`config.mk`:
```
export PLATFORM = asap7
export DESIGN_NAME = zeta_table_gen_flat
export DESIGN_NICKNAME = d
export VERILOG_FILES = /design/src/rtl/zeta_table_gen_if.sv /design/src/rtl/zeta_table_gen.sv /design/src/flat_wrapper.sv
export SDC_FILE = /design/constraint.sdc
export NUM_CORES = 1
export LEC_CHECK = 0
export ABC_AREA = 1
export BUFFER_PORTS_ARGS = -buffer_cell BUFx2_ASAP7_75t_R
export CAP_MARGIN = 15
export CORE_UTILIZATION = 29
export CORNER = BC
export DETAILED_ROUTE_END_ITERATION = 16
export GPL_TIMING_DRIVEN = 0
export PLACE_DENSITY = 0.57
export SYNTH_ARGS = -nofsm -noshare
export SYNTH_HDL_FRONTEND = slang
export SYNTH_SLANG_ARGS = --single-unit
```
`constraint.sdc`:
```
# times in ps, capacitances in fF
create_clock -name clk -period 400 [get_ports clk]
set_clock_uncertainty 15 [all_clocks]
set_input_delay 60 -clock clk [delete_from_list [all_inputs] [get_ports clk]]
set_output_delay 60 -clock clk [all_outputs]
set_load 2 [all_outputs]
```
`src/rtl/zeta_table_gen_if.sv`:
```
// gpow request/response and twiddle-RAM write port between the table generator and its neighbours.
// master = table generator side; slave = gpow unit and twiddle memory side.
interface zeta_table_gen_if #(
  parameter int WIDTH = 24,
  parameter int LOGN  = 8
);
  logic             gp_start;
  logic [WIDTH-1:0] gp_a;
  logic [WIDTH-1:0] gp_b;
  logic             gp_done;
  logic             gp_busy;
  logic [WIDTH-1:0] gp_res;
  logic             wr_en;
  logic [LOGN-1:0]  wr_addr;
  logic [WIDTH-1:0] wr_data;

  modport master (
    output gp_start, gp_a, gp_b, wr_en, wr_addr, wr_data,
    input  gp_done, gp_busy, gp_res
  );

  modport slave (
    input  gp_start, gp_a, gp_b, wr_en, wr_addr, wr_data,
    output gp_done, gp_busy, gp_res
  );
endinterface

```
`src/rtl/zeta_table_gen.sv`:
```
// Fills the twiddle RAM with ZETA^e(k) mod Q, one gpow request per entry (gpow latency + 3 cycles each).
// Stalls on the gpow start/done level handshake; abort drains gpow before returning to idle.
module zeta_table_gen #(
  parameter int WIDTH  = 24,
  parameter int LOGN   = 8,
  parameter int ZETA   = 1753,
  parameter int BITREV = 1
) (
  input  logic clk,
  input  logic rst,
  input  logic start,
  input  logic abort,
  output logic busy,
  output logic done,
  output logic aborted,
  zeta_table_gen_if.master bus
);

  typedef enum logic [2:0] {
    S_IDLE, S_REQ, S_WAIT, S_WRITE, S_RELEASE, S_FINISH, S_DRAIN
  } state_t;

  state_t           state, state_nxt;
  logic [LOGN-1:0]  k, k_nxt;
  logic             busy_nxt, done_nxt, aborted_nxt;
  logic             gp_start, gp_start_nxt;
  logic [WIDTH-1:0] gp_b, gp_b_nxt;
  logic             wr_en, wr_en_nxt;
  logic [LOGN-1:0]  wr_addr, wr_addr_nxt;
  logic [WIDTH-1:0] wr_data, wr_data_nxt;

  function automatic logic [LOGN-1:0] exp_of(input logic [LOGN-1:0] idx);
    logic [LOGN-1:0] r;
    r = idx;
    if (BITREV != 0) begin
      for (int b = 0; b < LOGN; b++) r[b] = idx[LOGN-1-b];
    end
    return r;
  endfunction

  always_comb begin
    state_nxt    = state;
    k_nxt        = k;
    busy_nxt     = busy;
    done_nxt     = 1'b0;
    aborted_nxt  = 1'b0;
    gp_start_nxt = gp_start;
    gp_b_nxt     = gp_b;
    wr_en_nxt    = 1'b0;
    wr_addr_nxt  = wr_addr;
    wr_data_nxt  = wr_data;

    unique case (state)
      S_IDLE: begin
        // gp_done still high means gpow has not released the previous request yet
        if (start && !bus.gp_done) begin
          k_nxt     = '0;
          busy_nxt  = 1'b1;
          state_nxt = S_REQ;
        end
      end
      S_REQ: begin
        if (abort) begin
          gp_start_nxt = 1'b0;
          state_nxt    = S_DRAIN;
        end else begin
          gp_b_nxt     = WIDTH'(exp_of(k));
          gp_start_nxt = 1'b1;
          state_nxt    = S_WAIT;
        end
      end
      S_WAIT: begin
        if (abort) begin
          gp_start_nxt = 1'b0;
          state_nxt    = S_DRAIN;
        end else if (bus.gp_done) begin
          state_nxt = S_WRITE;
        end
      end
      S_WRITE: begin
        gp_start_nxt = 1'b0;
        if (abort) begin
          state_nxt = S_DRAIN;
        end else begin
          wr_en_nxt   = 1'b1;
          wr_addr_nxt = k;
          wr_data_nxt = bus.gp_res;
          state_nxt   = S_RELEASE;
        end
      end
      S_RELEASE: begin
        if (abort) begin
          state_nxt = S_DRAIN;
        end else if (!bus.gp_done) begin
          if (&k) begin
            state_nxt = S_FINISH;
          end else begin
            k_nxt     = k + 1'b1;
            state_nxt = S_REQ;
          end
        end
      end
      S_FINISH: begin
        done_nxt  = 1'b1;
        busy_nxt  = 1'b0;
        state_nxt = S_IDLE;
      end
      S_DRAIN: begin
        if (!bus.gp_done && !bus.gp_busy) begin
          aborted_nxt = 1'b1;
          busy_nxt    = 1'b0;
          state_nxt   = S_IDLE;
        end
      end
      default: state_nxt = S_IDLE;
    endcase
  end

  always_ff @(posedge clk or posedge rst) begin
    if (rst) begin
      state    <= S_IDLE;
      k        <= '0;
      busy     <= 1'b0;
      done     <= 1'b0;
      aborted  <= 1'b0;
      gp_start <= 1'b0;
      gp_b     <= '0;
      wr_en    <= 1'b0;
      wr_addr  <= '0;
      wr_data  <= '0;
    end else begin
      state    <= state_nxt;
      k        <= k_nxt;
      busy     <= busy_nxt;
      done     <= done_nxt;
      aborted  <= aborted_nxt;
      gp_start <= gp_start_nxt;
      gp_b     <= gp_b_nxt;
      wr_en    <= wr_en_nxt;
      wr_addr  <= wr_addr_nxt;
      wr_data  <= wr_data_nxt;
    end
  end

  assign bus.gp_start = gp_start;
  assign bus.gp_a     = WIDTH'(ZETA);
  assign bus.gp_b     = gp_b;
  assign bus.wr_en    = wr_en;
  assign bus.wr_addr  = wr_addr;
  assign bus.wr_data  = wr_data;

endmodule

```
`src/flat_wrapper.sv`:
```
// flat-port wrapper written by rule: the top's interface ports become plain ports
module zeta_table_gen_flat 
#(
  parameter int WIDTH  = 24,
  parameter int LOGN   = 8,
  parameter int ZETA   = 1753,
  parameter int BITREV = 1
)
  (clk, rst, start, abort, busy, done, aborted, bus_gp_start, bus_gp_a, bus_gp_b, bus_wr_en, bus_wr_addr, bus_wr_data, bus_gp_done, bus_gp_busy, bus_gp_res);
  zeta_table_gen_if #(.WIDTH(WIDTH), .LOGN(LOGN)) bus_i ();
  input  logic clk;
  input  logic rst;
  input  logic start;
  input  logic abort;
  output logic busy;
  output logic done;
  output logic aborted;
  output wire logic [$bits(bus_i.gp_start)-1:0] bus_gp_start;
  output wire logic [$bits(bus_i.gp_a)-1:0] bus_gp_a;
  output wire logic [$bits(bus_i.gp_b)-1:0] bus_gp_b;
  output wire logic [$bits(bus_i.wr_en)-1:0] bus_wr_en;
  output wire logic [$bits(bus_i.wr_addr)-1:0] bus_wr_addr;
  output wire logic [$bits(bus_i.wr_data)-1:0] bus_wr_data;
  input wire logic [$bits(bus_i.gp_done)-1:0] bus_gp_done;
  input wire logic [$bits(bus_i.gp_busy)-1:0] bus_gp_busy;
  input wire logic [$bits(bus_i.gp_res)-1:0] bus_gp_res;
  assign bus_gp_start = bus_i.gp_start;
  assign bus_gp_a = bus_i.gp_a;
  assign bus_gp_b = bus_i.gp_b;
  assign bus_wr_en = bus_i.wr_en;
  assign bus_wr_addr = bus_i.wr_addr;
  assign bus_wr_data = bus_i.wr_data;
  assign bus_i.gp_done = bus_gp_done;
  assign bus_i.gp_busy = bus_gp_busy;
  assign bus_i.gp_res = bus_gp_res;
  zeta_table_gen #(.WIDTH(WIDTH), .LOGN(LOGN), .ZETA(ZETA), .BITREV(BITREV)) u_core (.clk(clk), .rst(rst), .start(start), .abort(abort), .busy(busy), .done(done), .aborted(aborted), .bus(bus_i));
endmodule
```
# Word-level counts from Yosys, hierarchy flattened
# Index checks and enable logic that the tools add are counted.
# Widths: inputs -> output; s select.
classes:
  n_addsub: 1
  n_eq_ne: 14
  muxes: 25
  n_bitwise: 1
  n_reduce_logical: 15
op_table:
  columns: ["operator", "n"]
  rows:
  - ["$mux 8", 4]
  - ["$mux 3", 8]
  - ["$pmux 3 s6", 1]
  - ["$pmux 8 s2", 1]
  - ["$eq 3x3->1 const B", 3]
  - ["$add 8x1->8 const B", 1]
  - ["$mux 1", 8]
  - ["$ne 2x2->1 const B", 4]
  - ["$reduce_and 8->1", 1]
  - ["$eq 3x2->1 const B", 2]
  - ["$ne 3x3->1 const B", 2]
  - ["$pmux 1 s3", 2]
  - ["$reduce_and 2->1", 3]
  - ["$reduce_bool 3->1", 2]
  - ["$reduce_and 5->1", 1]
  - ["$ne 2x1->1 const B", 2]
  - ["$reduce_and 4->1", 1]
  - ["$eq 3x1->1 const B", 1]
  - ["$logic_not 3->1", 1]
  - ["$reduce_and 3->1", 1]
  - ["$logic_and 1x1->1", 2]
  - ["$logic_not 1->1", 2]
  - ["$mux 2", 1]
  - ["$reduce_bool 2->1", 1]
  - ["$not 1->1", 1]
word_totals:
  reg_bits: 56
  word_cells: 66

# Longest topological paths before layout
# Gate-level depths: netlist of the first run.
logic_depth:
  ltp_word: 5
  ltp_mapped: 7
  depth_no_buf: 7

# Worst setup path before layout of the first run
# OpenSTA, ideal clock, no wires.
synth_path:
  path_type: "register to register"
  startpoint: "reg u_core.state[1]"
  endpoint: "reg u_core.k[0]"
  setup_ps: 15.3
  t_arrival_ps: 179.0
  t_required_ps: 369.7
  setup_slack_ps: 190.7
  stages_incl_launch_ff: 8
  path_buffers: 0
  period_less_slack_ps: 209.3
  path_cell_list: "DFFASRHQNx1 > NAND2x2 > NOR2x2 > NAND2x1 > NAND2x1 > NOR2x1 > NAND2x2 > OAI21x1"
synth_via:
  elab_chain_cells: 3
  elab_cells_between_ends: 9
synth_lines:
  columns: ["item", "line_no", "source"]
  rows:
  - ["from (decl)", "zeta_table_gen.sv:23", "state_t state, state_nxt;"]
  - ["from (signal assigned)", "zeta_table_gen.sv:132", "state <= state_nxt;"]
  - ["$eq 3x3->1 or $logic_not 3->1 (tied branches)", "zeta_table_gen.sv:53", "unique case (state)"]
  - ["$ne 2x2->1 (no source line), or another cell as far along", null, null]
  - ["$reduce_and 5->1 (no source line)", null, null]
  - ["to (signal assigned)", "zeta_table_gen.sv:133", "k <= k_nxt;"]
  - ["to (decl)", "zeta_table_gen.sv:24", "logic [LOGN-1:0] k, k_nxt;"]
# Several ways; a longest one is shown, not always the timed one.
# A chain may end at the register's enable or synchronous reset.

# Worst setup path after layout of the first run
layout_path:
  startpoint: "reg u_core.state[1]"
  endpoint: "reg u_core.k[3]"
# The elaborated chain is that of the path after synthesis.

==> impl_results.md, run 1 <==
* Share of layout cells above drive strength 1 at 28.21%
* Starting Density at 29.74%
* Final setup viols at 0
* Critical path data arrival time at 250 ps
* Combinational Power Share at 50.5%
* Crit end category: register
* Largest net degree at the start of global routing at 34
* Sequential area share after synthesis at 47.50%
* Largest family of logic cells by synthesized area: simple AND/OR/NAND/NOR gates
* HPWL after DPL at 690.8 um
* Die Height at 14.41 um
* Mapped cell area at 44.69 um2
* M3 usage at 10.33%
* ANT cells at 0
* Post-CTS resize count at 0
* Slowest CP cell: DFFASRHQNx1
* Run status: complete, no violations
* Min cycle time layout at 235.1 ps
* Skew-Pair Late Insertion Delay at 45 ps
* TritonRoute pass-1 iters at 4
* Xor/xnor share of the synthesized area at 1.077%
* Syn Inst Count at 338
* Clock sinks at 56
* Root Driver: BUFx4
* Place WS at 172.8 ps
* # fillers at 773
* Max_slew headroom at 73.23%
* DRC violations left at 0
* CP startpoint kind: register
* DRT antenna net count at 0
* Sw frac at 41.33%
* Fraction of the mapped netlist area in adder cells at 0%
* Max cap viols at 0
* Hold_sp: bus_gp_res[13]
* Total power at 0.9974 mW
* Routed len/inst at 1.459 um
* Min-Delay Path Class: in -> reg
* RSZ-0062 raised after global routing: false
* Post-CTS Hold Buffers at 0
* Final #Nets at 543
* Area growth, synth to finish at 29.62%
* Via total after detailed routing at 3128
* Area of the die at 207.7 um2
* M2 GRT Util at 11.21%
* Setup_tns at 0 ps
* GP Congestion at 0.5575
* GR Overflow Total at 0
* Simple-gate area share of the yosys netlist at 18.69%
* First-pass GRT wire length at 1431 um
* Routed WL at 881 um
* Worst EP required at 415 ps
* Critical path's most frequent cell: NAND2x2
* LEAKAGE at 26.50 nW
* Postcts setup bufs at 0
* Core Region at 150.2 um2
* Max H-tree Level at 2
* Synthesis Warnings at 1
* Max Clk Rate at 4253 MHz
* WHS at 9.983 ps
* Mapped Avg Cell Area at 0.1322 um2
* Crit-path max FO at 10
* Die W at 14.41 um
* Distinct cells, synth at 26
* Hold Path Cell Cnt at 2
* Switch Pwr at 0.4123 mW
* FP Rows at 45
* TritonCTS buffer count at 5
* Critical path's largest stage delay at 61 ps
* M4 Track Usage GR at 1.951%
* Multi-input gate area at 16.50 um2
* CP startpoint: u_core.state[1]$_DFFE_PP0P_
* # IOs at 115
* Post-synthesis compound-gate area fraction at 17.16%
* Clk pwr share at 11.4%
* Pwr per Cell Area at 17220 nW/um2
* CTS max path bufs at 2
* Final Cycle Share at 58.78%
* CP Class: reg -> reg
* Vias in the first global route at 3028
* Reg2reg start: u_core.state[1]$_DFFE_PP0P_
* Maximum VDD drop at 3241 uV
* Reg area at 21.23 um2
* Vias/cell at 5.179
* CP Cell Sequence: NAND2x2 > NOR2x2 > INVx5 > NOR3x2 > INVx4 > NAND2x2 > OAI21x1
* Total global-route track usage at 5.241%
* Worst Tran Pin Value at 85.68 ps
* R2R depth at 7
* Most common cell after layout, fill and taps aside: BUFx2
* I/O Buffers at 73
* Busiest layer in global routing: M2
* Pint at 0.5851 mW
* Register share of total power at 38.2%
* Flops & latches, synth at 56
* CTS tree: built
* Commonest cells after routing, fill and taps aside: BUFx2 (116), TIEHIx1 (63), INVx1 (60), DFFASRHQNx1 (56), NOR2x1 (53)
* Fin. max-slew vios at 0
* Hold Vio Cnt, Final at 0
* Drt first-iter violations at 70
* Worst-path clk slew at 23 ps
* Min setup slack post-route at 164.9 ps
flip-flops by register name (all words and copies together), names as in the netlist:
register             flops
u_core.k                 8
u_core.bus.wr_addr       8
u_core.done              1
u_core.bus.wr_en         1
u_core.bus.wr_data      24
u_core.busy              1
u_core.bus.gp_start      1
u_core.aborted           1
u_core.state             3
u_core.bus.gp_b          8
final cells by class:
type | instances | share of cell area (%)
buffer | 50 | 6.796
clock buffer | 7 | 1.309
clock inverter | 1 | 0.1510
inverter | 64 | 5.084
multi-input combinational | 166 | 28.49
sequential | 56 | 36.65
tap | 90 | 4.531
tie | 96 | 7.249
timing repair buffer | 74 | 9.741
critical path: cells and delay by family, from the launching register on:
kind	cells	cell delay, ps
buffers and inverters	2	24
flip-flops	1	61
AO/OA/AOI/OAI	1	14
AND/OR/NAND/NOR	4	98
cell families (layout without fill, tap and decap cells):
| logic type | count (synthesis) | count (layout) |
|---|---|---|
| XOR/XNOR | 3 | 3 |
| AND/OR/NAND/NOR | 86 | 86 |
| other | 2 | 96 |
| buffers and inverters | 114 | 196 |
| flip-flops | 56 | 56 |
| AO/OA/AOI/OAI | 77 | 77 |
power by group through the flow:
| stage | registers (mW) | logic [mW] | clock network (mW) |
|---|---|---|---|
| 6_report | 0.381 | 0.503 | 0.113 |
| 5_1_grt | 0.387 | 0.531 | 0.121 |
| 4_1_cts | 0.382 | 0.508 | 0.117 |
| 3_5_place_dp | 0.388 | 0.506 | 0 |
| 3_3_place_gp | 0.387 | 0.503 | 0 |
| 2_1_floorplan | 0.381 | 0.379 | 0 |
path summary, 6_finish.rpt:
check,end,slack (ps)
worst max-delay path,u_core.k[3]$_DFFE_PP0P_,165
min in group asynchronous,u_core.bus.wr_data[23]$_DFFE_PP0P_,13
worst min register to register,u_core.busy$_DFFE_PP0P_,25
worst min-delay path,u_core.bus.wr_data[13]$_DFFE_PP0P_,10
max in group asynchronous,u_core.k[3]$_DFFE_PP0P_,297
worst max register to register,u_core.k[3]$_DFFE_PP0P_,165
metal layers:
layer,vias up,routed length (um)
M3,188,424
M1,1242,-
M6,0,0
M5,0,50
M4,70,76
M2,1628,329
M7,-,0
through the flow:
stage / utilization [%] / instances / cell area [um2]
after CTS: 38.55 / 604 / 57.93
after global placement: 37.77 / 595 / 56.75
after global routing: 38.55 / 604 / 57.93
after detailed placement: 37.99 / 596 / 57.08
final: 38.55 / 604 / 57.93
after floorplan: - / 432 / 48.80
cell usage after synthesis:
master / n / share of area (%)
INVx1: 61 / 6.0
OR4x1: 1 / 0.23
BUFx3: 5 / 0.98
BUFx6f: 3 / 0.98
AND3x1: 5 / 0.98
NAND2x1: 15 / 2.9
TIEHIx1: 1 / 0.098
INVx4: 1 / 0.20
AOI22x1: 1 / 0.33
NOR3x1: 2 / 0.72
TIELOx1: 1 / 0.098
NOR2x2: 1 / 0.33
OR2x2: 1 / 0.20
AND2x2: 1 / 0.20
OAI21x1: 25 / 6.5
NAND3x1: 4 / 1.4
INVx5: 1 / 0.23
NOR3x2: 1 / 0.65
BUFx2: 42 / 6.9
NAND2x2: 2 / 0.65
INVx3: 1 / 0.16
DFFASRHQNx1: 56 / 48
AOI21x1: 5 / 1.3
XOR2x2: 3 / 1.1
NOR2x1: 53 / 10
AO21x1: 46 / 9.0
Power figures use the tool's default switching activity.
==> run 2, diff against run 1 <==
- clock period: 400 -> 225 ps (I/O delays scaled with it)
==> impl_results.md, run 2 (synthesis results as in run 1) <==
* DRC violations left at 0
* First-pass GRT wire length at 1504 um
* Run status: complete, no violations
* I/O Buffers at 73
* Final Cycle Share at 96.17%
* Largest net degree at the start of global routing at 34
* Worst Tran Pin Value at 87.42 ps
* GR Overflow Total at 0
* Critical path's largest stage delay at 59 ps
* Inst Count DP at 596
* FP Rows at 45
* Final #Nets at 607
* Skew-Pair Late Insertion Delay at 45 ps
* Vias in the first global route at 3280
* Crit-path max FO at 10
* CP Cell Sequence: INVx3 > NOR2x1 > AND3x1 > BUFx6f > BUFx3 > AO21x1
* # IOs at 115
* Pwr per Cell Area at 28940 nW/um2
* Worst Path Buf+Inv at 3
* Slowest CP cell: DFFASRHQNx1
* DP Area at 57.08 um2
* Max reg flops at 24
* Place WS at -2.199 ps
* Clock sinks at 56
* DRT antenna net count at 0
* CTS max path bufs at 2
* Core Region at 150.2 um2
* Critical path data arrival time at 234 ps
* Most common cell after layout, fill and taps aside: BUFx2
* TritonCTS buffer count at 5
* Hold Vio Cnt, Final at 0
* GP Congestion at 0.5575
* Starting Density at 29.74%
* TritonRoute pass-1 iters at 3
* Min cycle time layout at 216.4 ps
* # fillers at 764
* Max cap viols at 0
* Area growth, synth to finish at 40.42%
* LEAKAGE at 29.82 nW
* Vias/cell at 5.124
* CP delay by family, top: flip-flops
* Fin util at 41.77%
* Total global-route track usage at 5.452%
* Via total after detailed routing at 3423
* Max_slew headroom at 72.68%
* Worst EP required at 242 ps
* Maximum VDD drop at 5772 uV
* Share of layout cells above drive strength 1 at 36.16%
* CP startpoint kind: register
* Routed WL at 921 um
* Most flop-heavy register: u_core.bus.wr_data
* Crit end category: register
* Max H-tree Level at 2
* Max Clk Rate at 4621 MHz
* Die W at 14.41 um
* CP Class: reg -> reg
* Routed len/inst at 1.379 um
* Min-Delay Path Class: in -> reg
* Final setup viols at 0
* Post-route cell area at 62.75 um2
* Post-CTS resize count at 0
* RSZ-0062 raised after global routing: false
* CTS tree: built
* Worst-path clk slew at 23 ps
* Commonest cells after routing, fill and taps aside: BUFx2 (169), TIEHIx1 (63), INVx1 (60), DFFASRHQNx1 (56), NOR2x1 (53)
* HPWL after DPL at 690.8 um
* ANT cells at 0
* Fin. max-slew vios at 0
* Root Driver: BUFx4
* Post-Layout Cell Count at 668
* Area of the die at 207.7 um2
* Drt first-iter violations at 48
* Die Height at 14.41 um
* Min setup slack post-route at 8.615 ps
## run 2: cell count changes in the layout (fill, tap and decap cells not counted)
cell,before,now
BUFx3,5,16
BUFx2,116,169
## run 2: worst register-to-register path: cells and delay by family, from the launching register on
| kind | cells | stage delay (ps) |
|---|---|---|
| AND/OR/NAND/NOR | 2 | 51 |
| AO/OA/AOI/OAI | 1 | 18 |
| buffers and inverters | 3 | 62 |
| flip-flops | 1 | 59 |
## run 2: layout make-up
type / instances / area [um2] / area share (%)
flip-flops and latches: 56 / 21.23 / 33.83
multi-input cells: 166 / 16.50 / 26.30
repair buffers: 138 / 10.47 / 16.68
tie cells: 96 / 4.199 / 6.691
plain buffers: 50 / 3.937 / 6.273
inverters: 64 / 2.945 / 4.693
well taps: 90 / 2.624 / 4.182
clock buffers: 7 / 0.7582 / 1.208
clock inverters: 1 / 0.08748 / 0.1394
## run 2: worst paths after layout
kind	from	to	slack, ps	cells past startpoint
min in group asynchronous	rst	u_core.bus.wr_data[23]$_DFFE_PP0P_	12	4
max in group asynchronous	rst	u_core.k[3]$_DFFE_PP0P_	123	5
setup / recovery	u_core.state[2]$_DFFE_PP0P_	u_core.bus.wr_data[19]$_DFFE_PP0P_	9	6
setup reg to reg	u_core.state[2]$_DFFE_PP0P_	u_core.bus.wr_data[19]$_DFFE_PP0P_	9	6
hold / removal	abort	u_core.state[1]$_DFFE_PP0P_	6	4
hold reg to reg	u_core.busy$_DFFE_PP0P_	u_core.busy$_DFFE_PP0P_	25	1
## run 2: what timing repair did
action / CTS / global route
hold buffers: 53 / 0
endpoints found under the setup margin: 8 / 8
hold endpoints to repair: 49 / 0
pin swaps: 0 / 1
setup buffers: 1 / 10
## run 2: metal layers
layer | wire length (um) | track usage (%) | share of wire, %
M5 | 47 | 2.053 | 5.1
M7 | 0 | 0 | 0
M6 | 0 | 0 | 0
M3 | 455 | 11.07 | 49
M4 | 77 | 2.046 | 8.4
M2 | 340 | 11.44 | 37
## run 2: metrics by stage
| stage | total power [mW] | TNS, ps | hold WS [ps] |
|---|---|---|---|
| after floorplan | 1.352 | 0 | 21.67 |
| after global placement | 1.583 | -5.506 | 24.20 |
| after detailed placement | 1.590 | -12.03 | 24.45 |
| after CTS | 1.814 | 0 | 5.288 |
| after global routing | 1.891 | 0 | 5.923 |
| final | 1.816 | 0 | 5.867 |
## run 2: where the power goes
| part | switching, mW | leakage [nW] | internal (mW) |
|---|---|---|---|
| sequential | 0.121 | 6.15 | 0.553 |
| combinational | 0.504 | 23.0 | 0.438 |
| clock | 0.118 | 0.641 | 0.0824 |
| total | 0.743 | 29.8 | 1.07 |
==> run 3, diff against run 2 <==
- ABC_AREA: 1 -> unset
==> impl_results.md, run 3 <==
* Drt first-iter violations at 75
* CP Cell Sequence: OR3x2 > OR5x2 > OAI21x1 > AO21x1 > OA21x2
* Area growth, synth to finish at 36.51%
* CP startpoint: u_core.k[1]$_DFFE_PP0P_
* Total global-route track usage at 5.555%
* Most common cell in the synthesized netlist: INVx1
* Root Driver: BUFx4
* Die Height at 14.15 um
* DRC violations left at 0
* Critical path data arrival time at 239 ps
* Synthesis Warnings at 1
* GR Overflow Total at 0
* Min-Delay Path Class: in -> reg
* CP startpoint kind: register
* Worst Tran Pin Value at 77.87 ps
* Area of the die at 200.2 um2
* Mapped Avg Cell Area at 0.1321 um2
* DRT antenna net count at 0
* Post-synth ARST share at 100.0%
* CP delay by family, top: simple AND/OR/NAND/NOR gates
* Min cycle time layout at 220.1 ps
* Crit end category: register
* CTS max path bufs at 2
* Main synth FF type: DFFASRHQNx1
* ANT cells at 0
* Run status: complete, no violations
* Final setup viols at 0
* HPWL after DPL at 685.9 um
* LEAKAGE at 29.49 nW
* TritonRoute pass-1 iters at 3
* Worst-path clk slew at 22 ps
* Slowest CP cell: DFFASRHQNx1
* Synth cell count leaders: INVx1 (61), DFFASRHQNx1 (56), BUFx2 (49), OA21x2 (45), OR2x2 (28)
* Syn Inst Count at 324
* Largest area contributor in the netlist: DFFASRHQNx1
* FP Rows at 44
* Worst EP required at 243 ps
* R2R Setup Slk at 5 ps
* Final #Nets at 561
* Core Region at 143.7 um2
* I/O Buffers at 73
* # IOs at 115
* R2R depth at 5
* Commonest cells after routing, fill and taps aside: BUFx2 (151), TIEHIx1 (63), INVx1 (60), DFFASRHQNx1 (56), OA21x2 (45)
* Routed len/inst at 1.440 um
* WHS at 2.701 ps
* Worst hold endpoint: u_core.aborted$_DFF_PP0_
* Max reg flops at 24
* Mapped cell area at 42.81 um2
* CP Class: reg -> reg
* Ranking of synthesized cells by area: DFFASRHQNx1 (50%), OA21x2 (11%), BUFx2 (8.3%)
* Maximum VDD drop at 5121 uV
* RSZ-0062 raised after global routing: false
* Crit-path max FO at 6
* Sequential area share after synthesis at 49.59%
* Starting Density at 29.79%
* Max_slew headroom at 75.67%
* Max H-tree Level at 2
* TritonCTS buffer count at 5
* First-pass GRT wire length at 1432 um
* Die W at 14.15 um
* # fillers at 773
* Final Cycle Share at 97.84%
* Setup_tns at 0 ps
* Clock sinks at 56
* Distinct cells, synth at 32
* Max Clk Rate at 4543 MHz
* Flops & latches, synth at 56
* Reg2reg start: u_core.k[1]$_DFFE_PP0P_
* Worst Path Buf+Inv at 0
* R2R Path End: u_core.k[4]$_DFFE_PP0P_
* Post-CTS resize count at 0
* GP Congestion at 0.5410
* Share of layout cells above drive strength 1 at 47.93%
* Skew-Pair Late Insertion Delay at 44 ps
* Via total after detailed routing at 3216
* Hold Path Cell Cnt at 3
* Fin. max-slew vios at 0
* Most flop-heavy register: u_core.bus.wr_data
* Vias in the first global route at 3122
* Top-area cell type share of the netlist area at 49.59%
* Hold Vio Cnt, Final at 0
* Vias/cell at 5.187
* Max cap viols at 0
* Largest net degree at the start of global routing at 36
* Routed WL at 893 um
* Critical path's largest stage delay at 53 ps
* Pwr per Cell Area at 31000 nW/um2
* Most common cell after layout, fill and taps aside: BUFx2
* Hold_sp: bus_gp_done
* CTS tree: built
[run 3: report_power, final]
| group | leakage (nW) | internal, mW | total [mW] | switching (mW) |
|---|---|---|---|---|
| clock | 0.620 | 0.0851 | 0.198 | 0.113 |
| combinational | 22.4 | 0.483 | 0.932 | 0.449 |
| sequential | 6.50 | 0.601 | 0.682 | 0.0804 |
[run 3: worst max-delay path by stage]
stage / depth (start not counted) / to
2_1_floorplan: 7 / u_core.bus.wr_addr[7]$_DFFE_PP0P_
3_3_place_gp: 7 / u_core.bus.wr_data[8]$_DFFE_PP0P_
3_5_place_dp: 7 / u_core.bus.wr_data[7]$_DFFE_PP0P_
4_1_cts: 5 / u_core.k[0]$_DFFE_PP0P_
5_1_grt: 7 / u_core.bus.wr_addr[7]$_DFFE_PP0P_
6_report: 5 / u_core.k[4]$_DFFE_PP0P_
[run 3: cells by family after synthesis]
family	after synthesis	synth area share (%)
AOI/OAI and AO/OA	75	18.19
xor gates and xnor gates	1	0.3747
adders and majority gates	1	0.3065
buffers and inverters	115	15.67
DFF	56	49.59
other	2	0.2044
and+or+nand+nor	74	15.67
[run 3: timing repair]
action,CTS,global route
setup buffers,1,4
hold buffers,27,0
pin swaps,0,0
endpoints found under the hold margin,46,0
setup endpoints to repair,9,6
[run 3: layout make-up]
class / count / area (um2) / area share [%]
plain buffers: 53 / 3.980 / 6.811
clock buffers: 8 / 0.8311 / 1.422
inverters: 62 / 2.741 / 4.691
multi-input cells: 151 / 14.78 / 25.30
flip-flops and latches: 56 / 21.23 / 36.33
well taps: 88 / 2.566 / 4.391
tie cells: 96 / 4.199 / 7.186
repair buffers: 106 / 8.106 / 13.87
[run 3: stage by stage]
step	std cells	worst slack (ps)	power (mW)	util (%)	instance area [um2]
3_5_place_dp	580	-3.283	1.605	38.37	55.14
3_3_place_gp	579	-2.993	1.598	38.14	54.81
6_report	620	4.861	1.812	40.67	58.44
4_1_cts	616	3.666	1.817	40.38	58.03
5_1_grt	620	0.1529	1.891	40.67	58.44
2_1_floorplan	418	14.79	1.360	-	46.92
[run 3: worst min-delay path: cells and delay by family]
family                 cells  cell delay [ps]
buffers and inverters      2               22
AND/OR/NAND/NOR            1               19
[run 3: metal layers]
metal | vias to the layer above | share of wire, % | wire length [um] | track usage (%)
M7 | - | 0 | 0 | 0
M6 | 0 | 0 | 0 | 0
M5 | 0 | 5.2 | 46 | 1.934
M4 | 61 | 11 | 102 | 2.437
M3 | 174 | 47 | 420 | 11.47
M2 | 1691 | 36 | 324 | 11.29
M1 | 1290 | - | - | -
